==> src/rtl/fu_pkg.sv <==
// Shared encodings for the pipelined functional unit: unit selects,
// ALU sub-opcodes, flag bit positions and opcode legality.
package fu_pkg;

    typedef enum logic [1:0] {
        FU_ALU   = 2'd0,
        FU_SHIFT = 2'd1,
        FU_MADD  = 2'd2,
        FU_BAD   = 2'd3
    } fu_unit_e;

    typedef enum logic [3:0] {
        OP_ADD  = 4'd0,
        OP_SUB  = 4'd1,
        OP_AND  = 4'd2,
        OP_OR   = 4'd3,
        OP_XOR  = 4'd4,
        OP_NOT  = 4'd5,
        OP_PASS = 4'd6,
        OP_SLT  = 4'd7
    } fu_op_e;

    localparam int FLAG_N = 3;
    localparam int FLAG_Z = 2;
    localparam int FLAG_C = 1;
    localparam int FLAG_V = 0;

    function automatic logic alu_op_legal(input logic [3:0] op);
        return (op <= 4'(OP_SLT));
    endfunction

endpackage

==> src/rtl/fu_madd_pipe.sv <==
// Unsigned multiply-add, (a*b + c) mod 2^WIDTH, spread over MADD_STAGES
// registers that advance only while en_i is high.
module fu_madd_pipe #(
    parameter int WIDTH       = 32,
    parameter int MADD_STAGES = 2
) (
    input  logic             clk_i,
    input  logic             en_i,
    input  logic [WIDTH-1:0] a_i,
    input  logic [WIDTH-1:0] b_i,
    input  logic [WIDTH-1:0] c_i,
    output logic [WIDTH-1:0] z_o
);

    logic [WIDTH-1:0] prod_d;
    logic [WIDTH-1:0] prod_p1_q;
    logic [WIDTH-1:0] addend_p1_q;

    assign prod_d = a_i * b_i;

    // stage 1: truncated product with its addend
    always_ff @(posedge clk_i) begin
        if (en_i) begin
            prod_p1_q   <= prod_d;
            addend_p1_q <= c_i;
        end
    end

    if (MADD_STAGES == 1) begin : g_single
        assign z_o = prod_p1_q + addend_p1_q;
    end else begin : g_multi
        logic [WIDTH-1:0] sum_q [MADD_STAGES-1];

        // stage 2: accumulate; later stages only delay the sum
        always_ff @(posedge clk_i) begin
            if (en_i) begin
                sum_q[0] <= prod_p1_q + addend_p1_q;
                for (int s = 1; s < MADD_STAGES - 1; s++) begin
                    sum_q[s] <= sum_q[s-1];
                end
            end
        end

        assign z_o = sum_q[MADD_STAGES-2];
    end

endmodule

==> src/rtl/functional_unit_pipe.sv <==
// ALU, barrel shifter and multiply-add behind one valid/ready issue port;
// every operation takes MADD_STAGES+1 cycles so results retire in order.
module functional_unit_pipe
    import fu_pkg::*;
#(
    parameter int WIDTH       = 32,
    parameter int MADD_STAGES = 2
) (
    input  logic             CLOCK,
    input  logic             RESET,
    input  logic             IN_VALID,
    output logic             IN_READY,
    input  logic [1:0]       UNIT,
    input  logic [3:0]       OP,
    input  logic [WIDTH-1:0] A,
    input  logic [WIDTH-1:0] B,
    input  logic [WIDTH-1:0] C,
    input  logic             CI,
    output logic             OUT_VALID,
    input  logic             OUT_READY,
    output logic [WIDTH-1:0] Z,
    output logic [3:0]       FLAGS,
    output logic             OUT_ERR
);

    localparam int SHAMT_W = $clog2(WIDTH);
    localparam int LAST    = MADD_STAGES - 1;

    function automatic logic [3:0] make_flags(input logic [WIDTH-1:0] z,
                                              input logic c, input logic v,
                                              input logic err);
        logic [3:0] f;
        f = '0;
        if (!err) begin
            f[FLAG_N] = z[WIDTH-1];
            f[FLAG_Z] = (z == '0);
            f[FLAG_C] = c;
            f[FLAG_V] = v;
        end
        return f;
    endfunction

    logic en;
    logic out_valid_q;

    assign en       = !out_valid_q || OUT_READY;
    assign IN_READY = en;

    // Arithmetic helpers for stage 1
    logic        [WIDTH:0]   add_w;
    logic        [WIDTH:0]   sub_w;
    logic signed [WIDTH-1:0] a_s;
    logic signed [WIDTH-1:0] b_s;
    logic signed [WIDTH-1:0] sra_w;
    logic        [SHAMT_W-1:0] shamt;
    logic                    sh_left;
    logic                    sh_logical;

    assign add_w      = {1'b0, A} + {1'b0, B} + {{WIDTH{1'b0}}, CI};
    assign sub_w      = {1'b0, A} + {1'b0, ~B} + {{WIDTH{1'b0}}, 1'b1};
    assign a_s        = A;
    assign b_s        = B;
    assign shamt      = B[SHAMT_W-1:0];
    assign sh_left    = B[SHAMT_W];
    assign sh_logical = B[SHAMT_W+1];
    assign sra_w      = a_s >>> shamt;

    logic [WIDTH-1:0] side_z_d;
    logic             side_c_d;
    logic             side_v_d;
    logic             err_d;
    logic             is_madd_d;

    always_comb begin
        side_z_d  = '0;
        side_c_d  = 1'b0;
        side_v_d  = 1'b0;
        err_d     = 1'b0;
        is_madd_d = 1'b0;
        case (fu_unit_e'(UNIT))
            FU_ALU: begin
                if (!alu_op_legal(OP)) begin
                    err_d = 1'b1;
                end else begin
                    case (fu_op_e'(OP))
                        OP_ADD: begin
                            side_z_d = add_w[WIDTH-1:0];
                            side_c_d = add_w[WIDTH];
                            side_v_d = (A[WIDTH-1] == B[WIDTH-1]) && (add_w[WIDTH-1] != A[WIDTH-1]);
                        end
                        OP_SUB: begin
                            side_z_d = sub_w[WIDTH-1:0];
                            side_c_d = sub_w[WIDTH];
                            side_v_d = (A[WIDTH-1] != B[WIDTH-1]) && (sub_w[WIDTH-1] != A[WIDTH-1]);
                        end
                        OP_AND:  side_z_d = A & B;
                        OP_OR:   side_z_d = A | B;
                        OP_XOR:  side_z_d = A ^ B;
                        OP_NOT:  side_z_d = ~A;
                        OP_PASS: side_z_d = A;
                        OP_SLT:  side_z_d[0] = (a_s < b_s);
                        default: err_d = 1'b1;
                    endcase
                end
            end
            FU_SHIFT: begin
                if (sh_left) begin
                    side_z_d = A << shamt;
                end else if (sh_logical) begin
                    side_z_d = A >> shamt;
                end else begin
                    side_z_d = sra_w;
                end
            end
            FU_MADD: is_madd_d = 1'b1;
            default: err_d = 1'b1;
        endcase
    end

    logic [WIDTH-1:0] madd_z;

    fu_madd_pipe #(
        .WIDTH       (WIDTH),
        .MADD_STAGES (MADD_STAGES)
    ) u_madd (
        .clk_i (CLOCK),
        .en_i  (en),
        .a_i   (A),
        .b_i   (B),
        .c_i   (C),
        .z_o   (madd_z)
    );

    logic             vld_q     [MADD_STAGES];
    logic [WIDTH-1:0] side_z_q  [MADD_STAGES];
    logic             side_c_q  [MADD_STAGES];
    logic             side_v_q  [MADD_STAGES];
    logic             err_q     [MADD_STAGES];
    logic             is_madd_q [MADD_STAGES];

    // stages 1..MADD_STAGES: ALU/shifter results ride alongside the MADD pipe
    always_ff @(posedge CLOCK) begin
        if (en) begin
            side_z_q[0]  <= side_z_d;
            side_c_q[0]  <= side_c_d;
            side_v_q[0]  <= side_v_d;
            err_q[0]     <= err_d;
            is_madd_q[0] <= is_madd_d;
            for (int s = 1; s < MADD_STAGES; s++) begin
                side_z_q[s]  <= side_z_q[s-1];
                side_c_q[s]  <= side_c_q[s-1];
                side_v_q[s]  <= side_v_q[s-1];
                err_q[s]     <= err_q[s-1];
                is_madd_q[s] <= is_madd_q[s-1];
            end
        end
    end

    logic [WIDTH-1:0] res_z_d;
    logic [3:0]       res_flags_d;

    assign res_z_d     = is_madd_q[LAST] ? madd_z : side_z_q[LAST];
    assign res_flags_d = make_flags(res_z_d, side_c_q[LAST], side_v_q[LAST], err_q[LAST]);

    logic [WIDTH-1:0] z_q;
    logic [3:0]       flags_q;
    logic             out_err_q;

    // output register: data only changes when a real result lands
    always_ff @(posedge CLOCK or posedge RESET) begin
        if (RESET) begin
            for (int s = 0; s < MADD_STAGES; s++) begin
                vld_q[s] <= 1'b0;
            end
            out_valid_q <= 1'b0;
            z_q         <= '0;
            flags_q     <= '0;
            out_err_q   <= 1'b0;
        end else if (en) begin
            vld_q[0] <= IN_VALID;
            for (int s = 1; s < MADD_STAGES; s++) begin
                vld_q[s] <= vld_q[s-1];
            end
            out_valid_q <= vld_q[LAST];
            if (vld_q[LAST]) begin
                z_q       <= res_z_d;
                flags_q   <= res_flags_d;
                out_err_q <= err_q[LAST];
            end
        end
    end

    assign OUT_VALID = out_valid_q;
    assign Z         = z_q;
    assign FLAGS     = flags_q;
    assign OUT_ERR   = out_err_q;

endmodule

==> config.mk <==
export PLATFORM = asap7
export DESIGN_NAME = functional_unit_pipe
export DESIGN_NICKNAME = d
export VERILOG_FILES = /design/src/rtl/fu_pkg.sv /design/src/rtl/fu_madd_pipe.sv /design/src/rtl/functional_unit_pipe.sv
export SDC_FILE = /design/constraint.sdc
export NUM_CORES = 2
export LEC_CHECK = 0
export BUFFER_PORTS_ARGS = -buffer_cell BUFx2_ASAP7_75t_R
export CAP_MARGIN = 20
export CORE_MARGIN = 1
export CORE_UTILIZATION = 45
export CORNER = TC
export DETAILED_ROUTE_END_ITERATION = 12
export PLACE_DENSITY = 0.68
export SLEW_MARGIN = 10
export SYNTH_ARGS = -nofsm -noshare
export SYNTH_HDL_FRONTEND = slang
export SYNTH_SLANG_ARGS = --single-unit
export TNS_END_PERCENT = 20
==> constraint.sdc <==
# times in ps, capacitances in fF
create_clock -name CLOCK -period 1290 [get_ports CLOCK]
set_input_delay 0 -clock CLOCK [delete_from_list [all_inputs] [get_ports CLOCK]]
set_output_delay 0 -clock CLOCK [all_outputs]
set_load 2 [all_outputs]
==> results.py <==
metrics = {
    "setup_path": {
        "crit_top_cell": "OA211x2",
        "required_ps": 1359,
        "worst-path-buf-inv": 6,
        "cpPeakStageDelay_ps": 108,
        "crit_path_end_kind": "flop",
        "crit_arrival_ps": 1234,
        "startpoint": "B[3]",
        "crit_family": "compound AO/OA/AOI/OAI gates",
        "cp_max_fo": 27,
        "reg2reg_from": "u_madd.prod_p1_q[0]$_DFFE_PP_",
        "critPathLaunchType": "input port",
        "cpMaxStageDelayCell": "FAx1",
        "crit_type": "in -> reg",
    },
    "final_layout": {
        "drive_gt1_share_pct": 41.4,
        "area_growth_pct": 3.80,
        "nets": 5152,
        "diodes": 0,
        "finalInstanceArea_um2": 523,
        "finish.utilization_pct": 47.1,
    },
    "logic_synthesis": {
        "synth_cell_types": 44,
        "netlist_area_um2": 504,
        "synth-seq-area-share_pct": 12.7,
        "syn_inst": 4562,
        "ys_ff_latch": 208,
        "synth.most_common_cell": "INVx1",
        "ys.flop_type": "DFFHQNx1",
        "avgSynthCellArea_um2": 0.110,
        "synth_top_cell_area_share_pct": 16.5,
        "yosys_warnings": 1,
        "netlist_top_cells_count": "INVx1 (824), AND2x2 (627), FAx1 (406)",
        "synth_top_area_cell": "FAx1",
        "synth.area.top_cells": "FAx1 (16%), AND2x2 (11%), DFFHQNx1 (9.7%)",
        "synthArstFlopShare_pct": 19.2,
    },
    "placed_design": {
        "dpl.hpwl_um": 10900,
        "io_buffers": 145,
        "placed_area_um2": 506,
        "place_congestion": 0.650,
    },
    "global_routing": {
        "grt_pass1_wl_um": 20400,
        "grt_usage_pct": 13.0,
        "grt_pass1_vias": 34900,
        "grt_overflow_total": 0,
        "grt_max_degree": 121,
    },
    "clock_network": {
        "htree_levels": 1,
        "clock-root-buffer": "BUFx8",
        "clk_latency_ps": 81,
        "cts-buffers-inserted": 13,
        "clkTransAtPathRegs_ps": 16,
        "postCtsSetupBuffers": 0,
        "cts_tree": "built",
        "cts.sink_count": 208,
        "cts.path.max_buffers": 3,
    },
    "timing": {
        "maxSlewViolCount": 0,
        "fmax_ghz": 0.859,
        "hold_ws_ps": 6.06,
        "period_share_pct": 90.2,
        "setup_tns_ps": 0,
        "worst_slew_pin_slew_ps": 278,
        "finalCriticalPeriod_ps": 1164,
        "hold_violations": 0,
        "setup_viol": 0,
        "grt_setup_unrepaired": "false",
        "fin_skew_ps": 7.75,
        "slew_headroom_pct": 13.0,
    },
    "floorplan": {
        "start_util_pct": 45.4,
        "die_h_um": 35.5,
        "boundaryPins": 146,
        "design.core.area_um2": 1110,
        "die_w_um": 35.5,
        "die-area_um2": 1260,
        "num_rows": 123,
    },
    "route": {
        "drtPass1Iterations": 5,
        "drc_errors": 0,
        "viasPerCell": 7.90,
        "wl_per_cell_um": 2.81,
        "first_iter_violations": 1210,
        "routed_wl_um": 13900,
        "vias": 39100,
        "ant_nets": 0,
    },
    "worst_hold_path": {
        "hold_path.class": "in -> async",
    },
    "outcome": {
        "status": "completed",
    },
    "run": {
        "maxCapViolCount": 0,
    },
}
-- worst paths after layout --
| check | end | slack, ps | depth (start not counted) |
|---|---|---|---|
| setup / recovery | u_madd.prod_p1_q[31]$_DFFE_PP_ | 126 | 35 |
| hold / removal | Z[31]$_DFFE_PP0P_ | 6 | 6 |
| setup reg to reg | u_madd.g_multi.sum_q[0][30]$_DFFE_PP_ | 402 | 30 |
| hold reg to reg | side_z_q[0][37]$_DFFE_PP_ | 51 | 1 |
| max in group asynchronous | Z[23]$_DFFE_PP0P_ | 1244 | 6 |
| min in group CLOCK | side_z_q[0][10]$_SDFFCE_PN0P_ | 6 | 4 |
-- stage by stage --
step	setup slack, ps	std cells
after floorplan	5.10	4601
after global placement	64.0	4775
after detailed placement	54.3	4775
after CTS	140	4950
after global routing	97.8	4953
final	126	4953
-- worst reg2reg max path: cells and delay by family (launching register included) --
kind                       cells  stage delay [ps]
AOI/OAI and AO/OA             10              286
xor gates and xnor gates       1               29
adders and majority gates     13              384
buffers and inverters          4               61
DFF                            1               66
and+or+nand+nor                2               47
-- flip-flops by register name, indices dropped and copies added (netlist names) --
signal,count
u_madd.addend_p1_q,32
err_q,2
Z,32
FLAGS,4
side_v_q,2
u_madd.prod_p1_q,32
OUT_ERR,1
side_c_q,2
vld_q,2
u_madd.g_multi.sum_q,32
side_z_q,64
is_madd_q,2
OUT_VALID,1
-- cell families after synthesis --
| logic type | synth area share, % |
|---|---|
| xor+xnor | 10.4 |
| other cells | 0.00868 |
| buf+inv | 12.0 |
| flops | 12.7 |
| compound gates | 22.4 |
| fa+ha+maj | 19.4 |
| simple gates | 23.0 |
-- per-layer routing --
| layer | routed length, µm | vias to the layer above | track usage, % | share of wire [%] |
|---|---|---|---|---|
| M4 | 2190 | 278 | 4.37 | 16 |
| M3 | 6620 | 3160 | 25.8 | 48 |
| M5 | 337 | 8 | 2.09 | 2.4 |
| M2 | 4750 | 22000 | 30.9 | 34 |
| M6 | 3 | 4 | 0.00978 | 0.022 |
| M1 | - | 13700 | - | - |
| M7 | 12 | - | 0.123 | 0.086 |
-- area by class of cell --
| type | count | area, µm² |
|---|---|---|
| Clock inverter | 3 | 0.758 |
| Sequential cell | 208 | 64.2 |
| Inverter | 824 | 36.1 |
| Fill cell | 5897 | 587 |
| Tap cell | 308 | 8.98 |
| Timing Repair Buffer | 357 | 27.6 |
| Clock buffer | 18 | 4.37 |
| Multi-Input combinational cell | 3195 | 379 |
| Tie cell | 40 | 1.75 |
-- what timing repair did --
action,4_1_cts,5_1_grt
resized for setup,0,0
hold buffers,154,0
hold endpoints to repair,90,0
-- cell usage in the layout, fill, tap and decap left out, types with 16 or more instances in the layout --
master	count
AND2x2	627
AND3x1	86
AO21x1	405
AO221x1	36
AO222x2	16
AO22x1	67
AO32x1	25
AOI21x1	56
BUFx2	298
BUFx3	54
DFFASRHQNx1	40
DFFHQNx1	168
FAx1	406
INVx1	822
MAJx2	112
NAND2x1	233
NOR2x1	190
OA211x2	154
OA21x2	179
OA22x2	17
OAI21x1	33
OR2x2	86
OR3x1	53
TIEHIx1	40
XNOR2x2	217
XOR2x2	109
Power is not shown: default switching activity piles up to over one toggle a cycle in this logic, so the estimate is an artifact.
